--- config.mk ---
export PLATFORM = asap7
export DESIGN_NAME = elevator_request_unit
export DESIGN_NICKNAME = d
export VERILOG_FILES = /design/src/rtl/elevator_pkg.sv /design/src/rtl/elevator_request_unit.sv
export SDC_FILE = /design/constraint.sdc
export NUM_CORES = 1
export LEC_CHECK = 0
export BUFFER_PORTS_ARGS = -buffer_cell BUFx4_ASAP7_75t_R
export CORE_ASPECT_RATIO = 0.8
export CORE_MARGIN = 1
export CORE_UTILIZATION = 51
export CORNER = TC
export DETAILED_ROUTE_END_ITERATION = 8
export PLACE_DENSITY_LB_ADDON = 0.12
export SLEW_MARGIN = 5
export SYNTH_ARGS = -nofsm -noshare
export SYNTH_HDL_FRONTEND = slang
export SYNTH_SLANG_ARGS = --single-unit
export TNS_END_PERCENT = 50
--- constraint.sdc ---
# times in ps, capacitances in fF
create_clock -name clk -period 333 [get_ports clk]
set_clock_uncertainty 5 [all_clocks]
set_input_delay 0 -clock clk [delete_from_list [all_inputs] [get_ports clk]]
set_output_delay 0 -clock clk [all_outputs]
set_load 5 [all_outputs]
--- src/rtl/elevator_pkg.sv ---
// Shared definitions for the elevator request unit and the motion FSM.
//   motion_t : motion FSM state encoding (STOP/UP/DOWN), 2 bits
//   seq_t    : request-unit sequencer encoding (IDLE/MOVE/DOOR), 2 bits
//   mask_above / mask_below : OR-reduce request bits strictly above/below
//                             a floor index
//   decode_motion : maps the raw 2-bit motion state, 3 -> STOP
package elevator_pkg;

   // Widest floor vector the mask helpers accept; callers zero-extend.
   localparam int unsigned MAX_FLOORS = 32;

   typedef enum logic [1:0] {
      STOP = 2'd0,
      UP   = 2'd1,
      DOWN = 2'd2
   } motion_t;

   typedef enum logic [1:0] {
      SEQ_IDLE = 2'd0,
      SEQ_MOVE = 2'd1,
      SEQ_DOOR = 2'd2
   } seq_t;

   function automatic logic mask_above(input logic [MAX_FLOORS-1:0] req,
                                       input int unsigned f);
      logic r;
      r = 1'b0;
      for (int unsigned i = 0; i < MAX_FLOORS; i++)
         if (i > f) r = r | req[i];
      return r;
   endfunction

   function automatic logic mask_below(input logic [MAX_FLOORS-1:0] req,
                                       input int unsigned f);
      logic r;
      r = 1'b0;
      for (int unsigned i = 0; i < MAX_FLOORS; i++)
         if (i < f) r = r | req[i];
      return r;
   endfunction

   function automatic motion_t decode_motion(input logic [1:0] m);
      case (m)
         2'd1:    return UP;
         2'd2:    return DOWN;
         default: return STOP;
      endcase
   endfunction

endpackage

--- src/rtl/elevator_request_unit.sv ---
// Request side of the elevator: latches call buttons, tracks cab floor,
// times door dwell and tells the motion FSM whether calls exist above or
// below the cab.
//   clk             : clock, rising edge
//   rst             : synchronous reset, active low
//   call_btn        : call pulses, bit i = floor i
//   move_state      : motion FSM state (STOP=0, UP=1, DOWN=2, 3 = STOP)
//   requestFromUp   : pending call above current floor (0 while door open)
//   requestFromDown : pending call below current floor (0 while door open)
//   floor           : current cab floor
//   door_open       : high while the door is open
//   pending         : latched, unserved calls
module elevator_request_unit
   import elevator_pkg::*;
#(
   parameter int unsigned FLOORS        = 8,
   parameter int unsigned FLOOR_W       = 3,
   parameter int unsigned TRAVEL_CYCLES = 4,
   parameter int unsigned DOOR_CYCLES   = 6
) (
   input  logic               clk,
   input  logic               rst,
   input  logic [FLOORS-1:0]  call_btn,
   input  logic [1:0]         move_state,
   output logic               requestFromUp,
   output logic               requestFromDown,
   output logic [FLOOR_W-1:0] floor,
   output logic               door_open,
   output logic [FLOORS-1:0]  pending
);

   localparam int unsigned TW = (TRAVEL_CYCLES > 1) ? $clog2(TRAVEL_CYCLES) : 1;
   localparam int unsigned DW = (DOOR_CYCLES > 1) ? $clog2(DOOR_CYCLES) : 1;
   localparam logic [TW-1:0]      TRAVEL_LAST = TW'(TRAVEL_CYCLES - 1);
   localparam logic [DW-1:0]      DOOR_LAST   = DW'(DOOR_CYCLES - 1);
   localparam logic [FLOOR_W-1:0] TOP_FLOOR   = FLOOR_W'(FLOORS - 1);

   seq_t              seq;
   motion_t           dir;
   motion_t           move_cmd;
   logic [TW-1:0]     travel_cnt;
   logic [DW-1:0]     door_cnt;

   logic [FLOORS-1:0]     here_mask;
   logic [FLOORS-1:0]     next_mask;
   logic [FLOORS-1:0]     clr;
   logic [FLOOR_W-1:0]    next_floor;
   logic                  here_pending;
   logic                  call_here;
   logic                  arrive_pending;
   logic                  at_end;
   logic [MAX_FLOORS-1:0] pend_ext;

   assign move_cmd = decode_motion(move_state);

   assign here_mask    = FLOORS'(1) << floor;
   assign clr          = (seq == SEQ_DOOR) ? here_mask : '0;
   assign here_pending = |(pending & here_mask);
   assign call_here    = |(call_btn & here_mask);

   // Floor the cab will occupy when the current segment ends; saturates
   // at both ends of the shaft.
   always_comb begin
      next_floor = floor;
      if (dir == UP && floor != TOP_FLOOR)
         next_floor = floor + 1'b1;
      else if (dir == DOWN && floor != '0)
         next_floor = floor - 1'b1;
   end

   assign next_mask      = FLOORS'(1) << next_floor;
   assign arrive_pending = |(pending & next_mask);
   assign at_end         = (dir == UP   && next_floor == TOP_FLOOR) ||
                           (dir == DOWN && next_floor == '0);

   assign pend_ext        = MAX_FLOORS'(pending);
   assign requestFromUp   = (seq != SEQ_DOOR) && mask_above(pend_ext, 32'(floor));
   assign requestFromDown = (seq != SEQ_DOOR) && mask_below(pend_ext, 32'(floor));

   // Calls for the open-door floor are cleared every DOOR cycle, so they
   // never accumulate while the cab is being served there.
   always_ff @(posedge clk) begin
      if (!rst)
         pending <= '0;
      else
         pending <= (pending | call_btn) & ~clr;
   end

   always_ff @(posedge clk) begin
      if (!rst) begin
         seq        <= SEQ_IDLE;
         floor      <= '0;
         travel_cnt <= '0;
         door_cnt   <= '0;
         dir        <= UP;
         door_open  <= 1'b0;
      end else begin
         case (seq)
            SEQ_IDLE: begin
               if (here_pending) begin
                  seq       <= SEQ_DOOR;
                  door_cnt  <= DOOR_LAST;
                  door_open <= 1'b1;
               end else if (move_cmd == UP && floor != TOP_FLOOR) begin
                  seq        <= SEQ_MOVE;
                  dir        <= UP;
                  travel_cnt <= '0;
               end else if (move_cmd == DOWN && floor != '0) begin
                  seq        <= SEQ_MOVE;
                  dir        <= DOWN;
                  travel_cnt <= '0;
               end
            end
            SEQ_MOVE: begin
               // move_cmd is only looked at when a segment completes.
               if (travel_cnt == TRAVEL_LAST) begin
                  floor      <= next_floor;
                  travel_cnt <= '0;
                  if (arrive_pending) begin
                     seq       <= SEQ_DOOR;
                     door_cnt  <= DOOR_LAST;
                     door_open <= 1'b1;
                  end else if (move_cmd == STOP || at_end) begin
                     seq <= SEQ_IDLE;
                  end else begin
                     dir <= move_cmd;
                  end
               end else begin
                  travel_cnt <= travel_cnt + 1'b1;
               end
            end
            SEQ_DOOR: begin
               if (call_here) begin
                  door_cnt <= DOOR_LAST;
               end else if (door_cnt == '0) begin
                  seq       <= SEQ_IDLE;
                  door_open <= 1'b0;
               end else begin
                  door_cnt <= door_cnt - 1'b1;
               end
            end
            default: begin
               seq       <= SEQ_IDLE;
               door_open <= 1'b0;
            end
         endcase
      end
   end

endmodule

Word level (Yosys, flattened, before mapping)

Cells that the tools add are included.

Shifts and indexed selects: 2
Add/subtract/negate cells: 4
Equal/unequal tests: 24
Bitwise gates (word level): 18
Reductions and logical operators: 26
Mux-type cells: 51
$lt $le $gt $ge: 14

Operators by type and width:

| operator                                                                        | number |
|---|---|
| 2-bit 2-to-1 mux                                                                | 18 |
| 8-bit AND                                                                       | 4 |
| 8-bit OR reduction                                                              | 3 |
| 3-bit 2-to-1 mux                                                                | 7 |
| 1-bit 2-to-1 mux                                                                | 19 |
| 2-bit inequality test (second input constant)                                   | 8 |
| 1-bit by 3-bit left shift with 8-bit output (first input constant)              | 2 |
| 5-bit AND reduction                                                             | 3 |
| 3-bit greater-than comparator (first input constant)                            | 4 |
| 3-bit inequality test (second input constant)                                   | 4 |
| 1-bit bitwise OR                                                                | 12 |
| 2-bit one-hot mux with 2 select lines                                           | 3 |
| 2-bit == test (second input constant)                                           | 5 |
| 3-bit < comparator (first input constant)                                       | 3 |
| 3-bit one-hot mux with 3 select lines                                           | 1 |
| 2-bit by 1-bit == test with 1-bit output (second input constant)                | 4 |
| 1-bit logical AND                                                               | 8 |
| 8-bit 2-to-1 mux                                                                | 1 |
| 8-bit NOT                                                                       | 1 |
| 8-bit bitwise OR                                                                | 1 |
| 2-bit by 3-bit greater-than comparator with 1-bit output (first input constant) | 2 |
| 3-bit zero test                                                                 | 2 |
| 1-bit by 3-bit < comparator with 1-bit output (first input constant)            | 2 |
| 2-bit by 3-bit < comparator with 1-bit output (first input constant)            | 2 |
| other kinds (16)                                                                | 20 |

Bits in registers: 21
Input bits: 12
Logic and storage cells: 146
Output and inout port bits: 14

Depth between registers and ports, before layout

Gate-level depths: netlist of run 1.

Word-level depth: 15
Mapped depth: 9
Gate-level depth less buffers: 7

Least setup slack after synthesis of run 1

OpenSTA, ideal clock, no wires.

Path kind: register to register
From: register pending[6]
To: register dir[1]
Slack: 17.4 ps
Library setup time: 20.0 ps
Arrival: 290.6 ps
Cell stages (with the launch flop): 8
Buffers on the path: 0
Cell sequence: DFFHQNx1 -> INVx1 -> AO21x1 -> AO221x1 -> OAI21x1 -> AND5x1 -> AND4x1 -> AO21x1

Word-level cells in the longest chain between the ends: 4
Elaborated cells on any way between the ends: 7

RTL lines:

| item                                  | line                                                     | RTL |
|---|---|---|
| start, declared                       | elevator_request_unit.sv:29                              | `output logic [FLOORS-1:0] pending` |
| start signal, assigned                | elevator_request_unit.sv:86                              | `pending <= (pending \| call_btn) & ~clr;` |
| 8-bit AND (on tied branches)          | elevator_request_unit.sv:72, elevator_request_unit.sv:58 |  |
| 8-bit OR reduction (on tied branches) | elevator_request_unit.sv:72, elevator_request_unit.sv:58 |  |
| 2-bit inequality test (no line)       | -                                                        |  |
| 6-bit AND reduction (no line) *       | -                                                        |  |
| end signal, assigned                  | elevator_request_unit.sv:126                             | `dir <= move_cmd;` |
| end, declared                         | elevator_request_unit.sv:39                              | `motion_t dir;` |

Mark *: on every way between the ends. The rest lies on a longest branch, timed or not.
A chain may end at the register's enable or synchronous reset.

Final worst setup path of run 1

From: register floor[0]
To: register door_cnt[0]

Word-level cells in the longest chain between the ends: 9
Elaborated cells on any way between the ends: 22

RTL lines:

| item                                                                                | line                         | RTL |
|---|---|---|
| start, declared                                                                     | elevator_request_unit.sv:27  | `output logic [FLOOR_W-1:0] floor,` |
| start signal, assigned                                                              | elevator_request_unit.sv:117 | `floor <= next_floor;` |
| branches (longest 9 deep; another with 3-bit by 1-bit subtractor with 3-bit output) | -                            |  |
| end signal, assigned                                                                | elevator_request_unit.sv:139 | `door_cnt <= door_cnt - 1'b1;` |
| end, declared                                                                       | elevator_request_unit.sv:42  | `logic [DW-1:0] door_cnt;` |

Several ways; the timed one is not identified.

==> results of run 1 <==
worst max-delay path: cells and delay by family, from the launching register on:
kind / cells / cell delay, ps
DFF: 1 / 71
AOI/OAI and AO/OA: 3 / 96
buffers and inverters: 2 / 48
and+or+nand+nor: 3 / 102
synthesized netlist by cell type:
cell,n
DFFHQNx1,21
AOI22x1,1
OR2x2,6
AOI221x1,1
AO221x1,3
NAND2x1,13
NOR2x1,11
BUFx2,8
XNOR2x2,1
AO32x1,2
AND3x1,15
BUFx3,3
MAJx2,2
AO21x2,1
INVx2,1
OA33x2,2
OR4x1,3
AND4x1,9
NAND3x1,1
OAI22x1,1
OAI21x1,4
INVx1,22
BUFx4f,1
NOR3x1,3
OA211x2,12
OR5x1,1
OR3x1,16
BUFx6f,4
AND5x1,2
OA31x2,7
AOI21x1,4
AO22x1,1
AND2x2,15
XNOR2x1,1
OA21x2,31
BUFx12f,1
INVx3,2
AO21x1,14
power by group through the flow:
stage / clock network (mW) / logic (mW) / registers [mW]
4_1_cts: 0.0469 / 0.235 / 0.115
5_1_grt: 0.0485 / 0.245 / 0.116
6_report: 0.0467 / 0.235 / 0.115
3_3_place_gp: 0 / 0.231 / 0.119
2_1_floorplan: 0 / 0.190 / 0.112
3_5_place_dp: 0 / 0.232 / 0.118
logic make-up (layout without fill, tap and decap cells):
kind of cell | after synthesis | after routing | share of synthesized area [%]
xor+xnor | 2 | 2 | 1.18
buf+inv | 42 | 92 | 10.4
flops | 21 | 21 | 21.5
simple gates | 95 | 95 | 31.1
compound gates | 84 | 84 | 34.9
fa+ha+maj | 2 | 2 | 0.921
final timing paths:
path / cells after the start / startpoint / slack (ps) / to
hold / removal: 4 / call_btn[4] / 0.6 / pending[4]$_SDFF_PN0_
hold reg to reg: 2 / door_open$_SDFFE_PN0P_ / 61 / door_open$_SDFFE_PN0P_
setup / recovery: 8 / floor[0]$_SDFFE_PN0P_ / 10 / door_cnt[0]$_SDFFE_PN0P_
setup reg to reg: 8 / floor[0]$_SDFFE_PN0P_ / 10 / door_cnt[0]$_SDFFE_PN0P_
timing repair:
action | in CTS | in global routing
endpoints found under the hold margin | 15 | 0
resized for setup | 0 | 2
setup buffers | 2 | 0
endpoints found under the setup margin | 1 | 2
hold buffers | 13 | 0
flip-flops by register name, indices dropped and copies added (netlist names):
signal / cells
door_cnt: 3
door_open: 1
pending: 8
floor: 3
seq: 2
dir: 2
travel_cnt: 2
layer usage:
layer | routed length [um] | share of wire, % | global-route usage (%)
M3 | 290 | 45 | 16.2
M2 | 273 | 42 | 23.8
M4 | 67 | 10 | 2.08
M7 | 0 | 0 | 0
M6 | 0 | 0 | 0
M5 | 16 | 2.5 | 2.11
metrics by stage:
stage          std cells  power [mW]  utilization (%)
4_1_cts              344       0.397             63.6
2_1_floorplan        246       0.302                -
5_1_grt              344       0.409             63.7
6_report             344       0.397             63.7
3_5_place_dp         325       0.350             60.7
3_3_place_gp         325       0.350             60.7
area by class of cell:
type | count | share of cell area, %
tap | 48 | 4.08
inverter | 25 | 3.40
clock buffer | 4 | 1.23
multi-input combinational | 183 | 56.5
sequential | 21 | 17.8
timing repair buffer | 63 | 16.9
==> qor.log, run 1 <==
INFO  timing         post-route-worst-setup-slack=10.1ps
INFO  clocking       source_to_sink_clock_delay_at_the_later_pin_of_the_worst_skew_pair=49ps
INFO  timing         finalSetupViolations=0
INFO  timing         report.final.hold_viol_count=0
INFO  synth          syn-num-nets=258
INFO  synth          synth_sequential_area_ratio=21.5%
INFO  placement      placed_cell_area=32.7um2
INFO  synth          post_synth_num_cell_types=38
INFO  synth          synth_top_area_share=21.5%
INFO  clocking       numClockSinks=21
INFO  synth          synth.yosys.warnings=1
INFO  cells_and_area drive_above_1_share=49.7%
INFO  clocking       clock_tree.buffer_depth=2
INFO  placement      dp.final_hpwl=511um
INFO  route          drc=0
INFO  placement      count_of_buffers_from_port_buffering=25
INFO  critical_path  worst_path_most_repeated_cell=BUFx3
INFO  global_route   congestion_overflow_gr=0
INFO  critical_path  setup.worst_path.end_class=flip-flop
INFO  cells_and_area antenna_cells_inserted=0
INFO  route          drt-total-wl=648um
INFO  synth          syn-mean-instance-area=0.116um2
INFO  global_route   grt_pass1_vias=2197
INFO  cells_and_area most-common-layout-cells=31 x OA21x2, 25 x BUFx4, 23 x BUFx3
INFO  critical_path  biggest_fanout_along_the_worst_timing_path=5
INFO  route          route.detailed.wl_per_inst=1.88um
INFO  power          p_seq_share=28.9%
INFO  timing         slew-limit-headroom=76.6%
INFO  die            die_area=90.0um2
INFO  critical_path  critPathSlowestCell=DFFHQNx1
INFO  cells_and_area fillers=326
INFO  power          share_comb_of_total_power=59.3%
INFO  critical_path  critPathRequiredTime=377ps
INFO  route          drt_first_pass_iters=3
INFO  synth          mapped_area=28.5um2
INFO  critical_path  critical_path.startpoint_type=flip-flop
INFO  route          route.antenna.remaining_nets=0
INFO  route          initialDrtViolationCount=47
INFO  die            ioPinCount=26
INFO  power          power_dens_cells=11600nW/um2
INFO  timing         final_max_slew_viol_count=0
INFO  global_route   largest_net_degree_at_the_start_of_global_routing=22
INFO  synth          post_synthesis_cell_count=246
INFO  die            die-height=8.69um
INFO  critical_path  worstSetupPathType=flip-flop to flip-flop
INFO  global_route   grtUsageTotal=9.11%
INFO  cells_and_area final_area=34.3um2
INFO  global_route   first_pass_grt_wire_length=1.07mm
INFO  timing         hold-worst-slack=0.629ps
INFO  die            core_area=53.9um2
INFO  power          leakage_power_of_the_design=34.5nW
INFO  synth          cell_taking_the_most_area_after_synthesis=DFFHQNx1
INFO  timing         maxClockFrequency=3.10GHz
INFO  timing         finalSetupTns=0ps
INFO  clocking       tritoncts=built
INFO  placement      preCtsSetupSlack=4.91ps
INFO  die            start_util=52.9%
INFO  power          switching_part_of_the_total_power=40.1%
INFO  hold_path      timing.hold.worst.class=primary input to flip-flop
INFO  power          p_int=238uW
INFO  placement      place.gp.congestion=0.553
INFO  status         run_status=finished clean
INFO  cells_and_area layout_net_count=309
INFO  power          switching_power=159uW
INFO  timing         rsz0062_at_grt=no
INFO  cells_and_area layout_commonest_cell=OA21x2
INFO  cells_and_area area_delta_synth_final=20.4%
INFO  critical_path  path_cells=BUFx3 -> BUFx3 -> AND4x1 -> OA31x2 -> OR5x1 -> AO21x1 -> AND2x2 -> OA211x2
INFO  critical_path  arrival=367ps
INFO  cells_and_area register_area=6.12um2
INFO  synth          netlist_top_cells_area=DFFHQNx1 21%, OA21x2 11%, OA31x2 5.4%
INFO  clocking       clock_tree.root_cell=BUFx2
INFO  job            maxCapViolations=0
INFO  synth          synth.ff_latch_count=21
INFO  die            std_cell_rows=24
INFO  critical_path  worst_path_largest_cell_delay=71ps
INFO  power          power_frac_clock=11.8%
INFO  clocking       cts_inserted_buffers=3
INFO  timing         final.min_clock_period=323ps
INFO  route          via_per_inst=7.11
INFO  timing         worst-slew-pin-transition=74.9ps
INFO  route          vias=2446
INFO  die            dieWidth=10.4um
INFO  cells_and_area area_occupied_by_multi_input_gates=19.4um2
INFO  timing         period_share=97.0%
INFO  power          peakVddDrop=0.00303V
INFO  clocking       clk_pin_slew=40ps
INFO  clocking       htree_num_levels=1
Note: power is estimated with default switching activity, not from simulation.
==> inputs of run 2 (changes only) <==
--- a/config.mk
+++ b/config.mk
@@ -6,9 +6,11 @@
 export NUM_CORES = 1
 export LEC_CHECK = 0
 export BUFFER_PORTS_ARGS = -buffer_cell BUFx4_ASAP7_75t_R
+export CELL_PAD_IN_SITES_DETAIL_PLACEMENT = 2
+export CELL_PAD_IN_SITES_GLOBAL_PLACEMENT = 2
 export CORE_ASPECT_RATIO = 0.8
 export CORE_MARGIN = 1
-export CORE_UTILIZATION = 51
+export CORE_UTILIZATION = 37
 export CORNER = TC
 export DETAILED_ROUTE_END_ITERATION = 8
 export PLACE_DENSITY_LB_ADDON = 0.12
==> run 2 against run 1 <==
Via count increased by 5.6%. Non-clock buffer count increased by 1. Worst setup slack got worse by 4.1 ps. Total power about the same. First-iteration DRC count decreased by 23%. Critical path type unchanged. Register-to-register slack got worse by 4 ps. Largest cell class unchanged. Critical path depth decreased by 1.
==> qor.log, run 2 (synthesized netlist as in run 1, its figures left out) <==
INFO  route          drt-total-wl=818um
INFO  clocking       tritoncts=built
INFO  timing         slew-limit-headroom=74.9%
INFO  route          initialDrtViolationCount=36
INFO  critical_path  critPathRequiredTime=381ps
INFO  cells_and_area final_area=34.8um2
INFO  critical_path  setup.worst_path.end_class=flip-flop
INFO  clocking       clk_pin_slew=40ps
INFO  route          drt_first_pass_iters=4
INFO  timing         final.min_clock_period=327ps
INFO  clocking       cts_inserted_buffers=3
INFO  critical_path  arrival=375ps
INFO  placement      placed_cell_area=32.9um2
INFO  placement      preCtsSetupSlack=9.74ps
INFO  die            std_cell_rows=28
INFO  global_route   grtUsageTotal=8.60%
INFO  die            start_util=38.6%
INFO  placement      dp.final_hpwl=615um
INFO  timing         period_share=98.2%
INFO  timing         report.final.hold_viol_count=0
INFO  cells_and_area antenna_cells_inserted=0
INFO  global_route   congestion_overflow_gr=0
INFO  placement      place.gp.congestion=0.520
INFO  cells_and_area fillers=536
INFO  cells_and_area largest_reg_flops=8
INFO  global_route   grt_pass1_vias=2384
INFO  timing         finalSetupViolations=0
INFO  critical_path  critPathSlowestCell=DFFHQNx2
INFO  cells_and_area layout_net_count=310
INFO  route          route.antenna.remaining_nets=0
INFO  cells_and_area top_register=pending
INFO  timing         worst-slew-pin-transition=80.5ps
INFO  clocking       source_to_sink_clock_delay_at_the_later_pin_of_the_worst_skew_pair=50ps
INFO  critical_path  critical_path.startpoint_type=flip-flop
INFO  die            die-height=9.85um
INFO  power          power_dens_cells=11400nW/um2
INFO  cells_and_area biggestRegsByFlops=pending (8), door_cnt (3), floor (3)
INFO  timing         finalSetupTns=0ps
INFO  route          via_per_inst=7.31
INFO  route          drc=0
INFO  critical_path  cp_num_buf_inv=1
INFO  power          switching_part_of_the_total_power=41.2%
INFO  power          p_int=233uW
INFO  job            maxCapViolations=0
INFO  power          leakage_power_of_the_design=35.4nW
INFO  power          power_frac_clock=12.0%
INFO  power          peakVddDrop=0.00219V
INFO  status         run_status=finished clean
INFO  route          route.detailed.wl_per_inst=2.32um
INFO  critical_path  critPathTopFamily=simple AND/OR/NAND/NOR gates
INFO  power          post-layout-total-power=397uW
INFO  critical_path  biggest_fanout_along_the_worst_timing_path=10
INFO  die            core_area=73.9um2
INFO  placement      count_of_buffers_from_port_buffering=25
INFO  die            die_area=116um2
INFO  cells_and_area layout_commonest_cell=OA21x2
INFO  power          p_seq_share=28.5%
INFO  critical_path  path_cells=BUFx4f -> AND4x1 -> OA31x2 -> OR5x1 -> AO21x1 -> AND2x2 -> OA211x2
INFO  timing         hold-worst-slack=0.610ps
INFO  die            dieWidth=11.8um
INFO  global_route   first_pass_grt_wire_length=1.25mm
INFO  cells_and_area most-common-layout-cells=31 x OA21x2, 25 x BUFx4, 21 x INVx1
INFO  global_route   largest_net_degree_at_the_start_of_global_routing=23
INFO  timing         maxClockFrequency=3.06GHz
INFO  clocking       numClockSinks=21
INFO  timing         post-route-worst-setup-slack=6.02ps
INFO  route          vias=2582
INFO  clocking       htree_num_levels=1
INFO  critical_path  worstSetupPathType=flip-flop to flip-flop
INFO  hold_path      timing.hold.worst.class=primary input to flip-flop
INFO  clocking       clock_tree.buffer_depth=2
INFO  cells_and_area area_delta_synth_final=22.2%
INFO  cells_and_area drive_above_1_share=50.8%
INFO  timing         rsz0062_at_grt=yes
INFO  die            ioPinCount=26
INFO  power          switching_power=164uW
INFO  power          share_comb_of_total_power=59.5%
INFO  clocking       clock_tree.root_cell=BUFx2
INFO  timing         final_max_slew_viol_count=0
INFO  critical_path  worst_path_largest_cell_delay=83ps
[run 2: area by class of cell]
cell class / count / area, um2 / share of cell area (%)
multi-input combinational: 183 / 19.5 / 55.9
sequential: 21 / 6.14 / 17.6
tap: 56 / 1.63 / 4.69
clock buffer: 4 / 0.423 / 1.21
timing repair buffer: 64 / 5.99 / 17.2
inverter: 25 / 1.18 / 3.39
[run 2: timing repair]
| action | CTS | global route |
|---|---|---|
| resized for setup | 0 | 4 |
| hold buffers | 12 | 2 |
| gates cloned | 0 | 2 |
| setup buffers | 3 | 0 |
| endpoints found under the hold margin | 15 | 2 |
| endpoints found under the setup margin | 1 | 1 |
[run 2: metrics by stage]
stage          instances  util [%]
3_3_place_gp         330      44.5
6_report             353      47.1
4_1_cts              349      46.6
2_1_floorplan        246         -
5_1_grt              353      47.1
3_5_place_dp         330      44.5
[run 2: final timing paths]
kind | end | cells after the start | slack, ps | startpoint
max | door_cnt[0]$_SDFFE_PN0P_ | 7 | 6 | floor[0]$_SDFFE_PN0P_
min reg2reg | door_open$_SDFFE_PN0P_ | 2 | 62 | door_open$_SDFFE_PN0P_
min | pending[7]$_SDFF_PN0_ | 4 | 0.6 | call_btn[7]
max reg2reg | door_cnt[0]$_SDFFE_PN0P_ | 7 | 6 | floor[0]$_SDFFE_PN0P_
[run 2: layer usage]
metal,GRT usage (%),wire (um)
M7,0,0
M6,0,0
M5,2.07,18
M4,1.64,51
M3,15.8,372
M2,22.3,375
[run 2: power by group through the flow]
stage	Sequential [mW]	Clock, mW	Combinational (mW)
after floorplan	0.112	0	0.190
after global placement	0.117	0	0.232
after detailed placement	0.117	0	0.233
after CTS	0.113	0.0482	0.236
after global routing	0.115	0.0504	0.247
final	0.113	0.0477	0.236
[run 2: worst min-delay path: stages]
cell and delay, ps:
BUFx2 15, BUFx4 24, OA21x2 23, OA21x2 15
==> inputs of run 3 (changes only) <==
--- a/config.mk
+++ b/config.mk
@@ -5,12 +5,13 @@
 export SDC_FILE = /design/constraint.sdc
 export NUM_CORES = 1
 export LEC_CHECK = 0
+export ABC_AREA = 1
 export BUFFER_PORTS_ARGS = -buffer_cell BUFx4_ASAP7_75t_R
 export CELL_PAD_IN_SITES_DETAIL_PLACEMENT = 2
 export CELL_PAD_IN_SITES_GLOBAL_PLACEMENT = 2
 export CORE_ASPECT_RATIO = 0.8
 export CORE_MARGIN = 1
-export CORE_UTILIZATION = 37
+export CORE_UTILIZATION = 38
 export CORNER = TC
 export DETAILED_ROUTE_END_ITERATION = 8
 export PLACE_DENSITY_LB_ADDON = 0.12
==> run 3 against run 2 <==
Global-route usage rose by 2.4 points. Synthesized cell count rose by 6.9%. Sequential share of layout area fell by 3.9 points. Worst setup slack got worse by 65 ps. Wire length rose by 55%. Sequential power barely moved. Non-clock buffer count rose by 60. Critical endpoint is now door_cnt[1]$_SDFFE_PN0P_. First-iteration DRC count fell by 17%. Count of clock-buffer cells in the layout did not move. Largest cell class unchanged. The flow now finishes with violations (setup timing). Clock power rose by 47%. Critical path depth rose by 7.
==> qor.log, run 3 <==
INFO  timing         rsz0062_at_grt=yes
INFO  timing         post-route-worst-setup-slack=-59.1ps
INFO  critical_path  critPathSlowestCell=DFFHQNx1
INFO  timing         report.final.hold_viol_count=0
INFO  cells_and_area drive_above_1_share=51.2%
INFO  power          power_dens_cells=12500nW/um2
INFO  job            maxCapViolations=0
INFO  die            die_area=122um2
INFO  critical_path  worstSetupPathType=flip-flop to flip-flop
INFO  power          peakVddDrop=0.00379V
INFO  synth          complex_gate_fraction_of_the_synthesized_area=27.0%
INFO  die            start_util=39.3%
INFO  global_route   largest_net_degree_at_the_start_of_global_routing=14
INFO  critical_path  worst_path_largest_cell_delay=68ps
INFO  clocking       clock_tree.buffer_depth=2
INFO  cells_and_area most-common-layout-cells=69 x BUFx3, 37 x INVx1, 25 x BUFx4
INFO  global_route   first_pass_grt_wire_length=1.64mm
INFO  global_route   grt_pass1_vias=2862
INFO  timing         finalSetupViolations=11
INFO  cells_and_area area_delta_synth_final=44.3%
INFO  timing         period_share=118%
INFO  placement      place.gp.congestion=0.540
INFO  route          route.detailed.wl_per_inst=2.86um
INFO  cells_and_area fillers=543
INFO  route          initialDrtViolationCount=30
INFO  route          route.antenna.remaining_nets=0
INFO  power          post-layout-total-power=556uW
INFO  timing         slew-limit-headroom=79.2%
INFO  global_route   congestion_overflow_gr=0
INFO  power          leakage_power_of_the_design=48.0nW
INFO  synth          post_synth_most_frequent_cells=43 x INVx1, 25 x NAND2x1, 24 x NOR2x1
INFO  clocking       source_to_sink_clock_delay_at_the_later_pin_of_the_worst_skew_pair=55ps
INFO  synth          mapped_area=30.9um2
INFO  cells_and_area biggestRegsByFlops=pending (8), door_cnt (3), floor (3)
INFO  critical_path  path_cells=BUFx3 -> NOR2x2 -> BUFx6f -> OAI21x1 -> OAI21x1 -> AOI21x1 -> BUFx6f -> NAND3x1 -> NOR2x1 -> NOR3x2 -> NAND3x2 -> BUFx6f -> AO21x1 -> AOI21x1
INFO  cells_and_area layout_commonest_cell=BUFx3
INFO  global_route   grtUsageTotal=11.0%
INFO  clocking       numClockSinks=21
INFO  synth          synth.ff_latch_count=21
INFO  placement      preCtsSetupSlack=-41.4ps
INFO  clocking       clock_tree.root_cell=BUFx2
INFO  timing         worst-slew-pin-transition=66.5ps
INFO  status         run_status=finished, violations left
INFO  critical_path  critPathRequiredTime=367ps
INFO  critical_path  worst_path_most_repeated_cell=BUFx6f
INFO  route          drt-total-wl=1.27mm
INFO  critical_path  biggest_fanout_along_the_worst_timing_path=5
INFO  synth          post_synthesis_cell_count=263
INFO  route          via_per_inst=6.79
INFO  synth          post_synth_fa_ha_maj_area_fraction=0%
INFO  cells_and_area layout_net_count=398
INFO  clocking       clk_pin_slew=49ps
INFO  synth          share_of_the_synthesized_netlist_area_taken_by_xor_and_xnor_gates=1.04%
INFO  synth          yosys.cell_count.top_type=INVx1
INFO  synth          synth.yosys.warnings=1
INFO  route          drt_first_pass_iters=3
INFO  die            ioPinCount=26
INFO  clocking       htree_num_levels=1
INFO  status         violations=setup timing
INFO  synth          synth_comb_area_leader=simple AND/OR/NAND/NOR gates
INFO  critical_path  arrival=426ps
INFO  timing         maxClockFrequency=2.55GHz
INFO  placement      count_of_buffers_from_port_buffering=25
INFO  die            core_area=78.6um2
INFO  cells_and_area largest_reg_flops=8
INFO  synth          netlist_top_cells_area=DFFHQNx1 20%, NAND3x1 8.3%, AOI21x1 7.2%
INFO  synth          synth-main-ff-cell=DFFHQNx1
INFO  placement      dp.final_hpwl=763um
INFO  route          vias=3008
INFO  synth          syn-mean-instance-area=0.117um2
INFO  timing         final.min_clock_period=392ps
INFO  synth          synth_sequential_area_ratio=19.8%
INFO  placement      count_of_placed_standard_cells_including_taps=404
INFO  cells_and_area antenna_cells_inserted=0
INFO  die            die-height=10.1um
INFO  route          drc=0
INFO  synth          syn-num-nets=275
INFO  synth          synthSimpleGateAreaFrac=42.0%
INFO  cells_and_area stdcell_count=443
INFO  critical_path  critical_path.startpoint_type=flip-flop
INFO  die            std_cell_rows=29
INFO  synth          post_synth_num_cell_types=33
INFO  critical_path  setup.worst_path.end_class=flip-flop
INFO  synth          cell_taking_the_most_area_after_synthesis=DFFHQNx1
INFO  clocking       tritoncts=built
INFO  timing         final_max_slew_viol_count=0
INFO  synth          synth_async_sr_flop_share=0%
INFO  cells_and_area top_register=pending
INFO  hold_path      timing.hold.worst.class=primary input to flip-flop
INFO  synth          synth_top_area_share=19.8%
INFO  clocking       cts_inserted_buffers=3
INFO  die            dieWidth=12.1um
run 3: metrics by stage:
stage | TNS [ps] | hold slack, ps | util [%] | area [um2]
2_1_floorplan | -231 | 11.4 | - | 30.9
5_1_grt | -534 | 3.93 | 56.7 | 44.6
4_1_cts | -283 | 0.188 | 54.9 | 43.1
3_3_place_gp | -240 | 39.5 | 51.1 | 40.2
3_5_place_dp | -276 | 39.7 | 51.1 | 40.2
6_report | -442 | 4.92 | 56.7 | 44.6
run 3: path summary, 6_finish.rpt:
check / from / endpoint / slack [ps] / cells past startpoint
setup / recovery: dir[1]$_SDFFE_PN0P_ / door_cnt[1]$_SDFFE_PN0P_ / -59 / 14
hold / removal: rst / floor[1]$_SDFFE_PN0P_ / 5 / 4
setup reg to reg: dir[1]$_SDFFE_PN0P_ / door_cnt[1]$_SDFFE_PN0P_ / -59 / 14
hold reg to reg: travel_cnt[0]$_SDFFE_PN0P_ / travel_cnt[0]$_SDFFE_PN0P_ / 60 / 1
run 3: per-layer routing:
metal	wire, um	track usage [%]
M2	477	24.5
M3	677	24.2
M4	82	2.10
M5	27	1.47
M6	0	0
M7	0	0
run 3: kinds of logic (layout without fill, tap and decap cells):
| family | after synthesis | after routing |
|---|---|---|
| XOR/XNOR | 2 | 2 |
| buffers and inverters | 55 | 177 |
| flip-flops | 21 | 21 |
| AND/OR/NAND/NOR | 113 | 113 |
| AO/OA/AOI/OAI | 72 | 72 |
run 3: critical path: cells and delay by family (launching register included):
kind | cells | cell delay (ps)
AOI/OAI and AO/OA | 5 | 91
and+or+nand+nor | 5 | 105
DFF | 1 | 68
buffers and inverters | 4 | 102
run 3: report_power, final:
part	switching, mW	total (mW)	internal [mW]
logic	0.211	0.374	0.163
registers	0.0140	0.112	0.0984
clock network	0.0310	0.0701	0.0391
total	0.256	0.556	0.300
run 3: what timing repair did:
action,CTS,global route
cloned,0,1
gates resized for setup,9,12
pin swaps,11,19
setup buffers,8,8
setup endpoints to repair,11,11
endpoints found under the hold margin,16,1
hold buffers,17,1
run 3: area by class of cell:
class                   count  area (um2)  share of cell area (%)
inverters                  49        2.35                    5.27
well taps                  58        1.69                    3.79
multi-input cells         187        22.1                    49.7
flip-flops and latches     21        6.12                    13.7
repair buffers            124        11.6                    26.1
clock buffers               4       0.656                    1.47
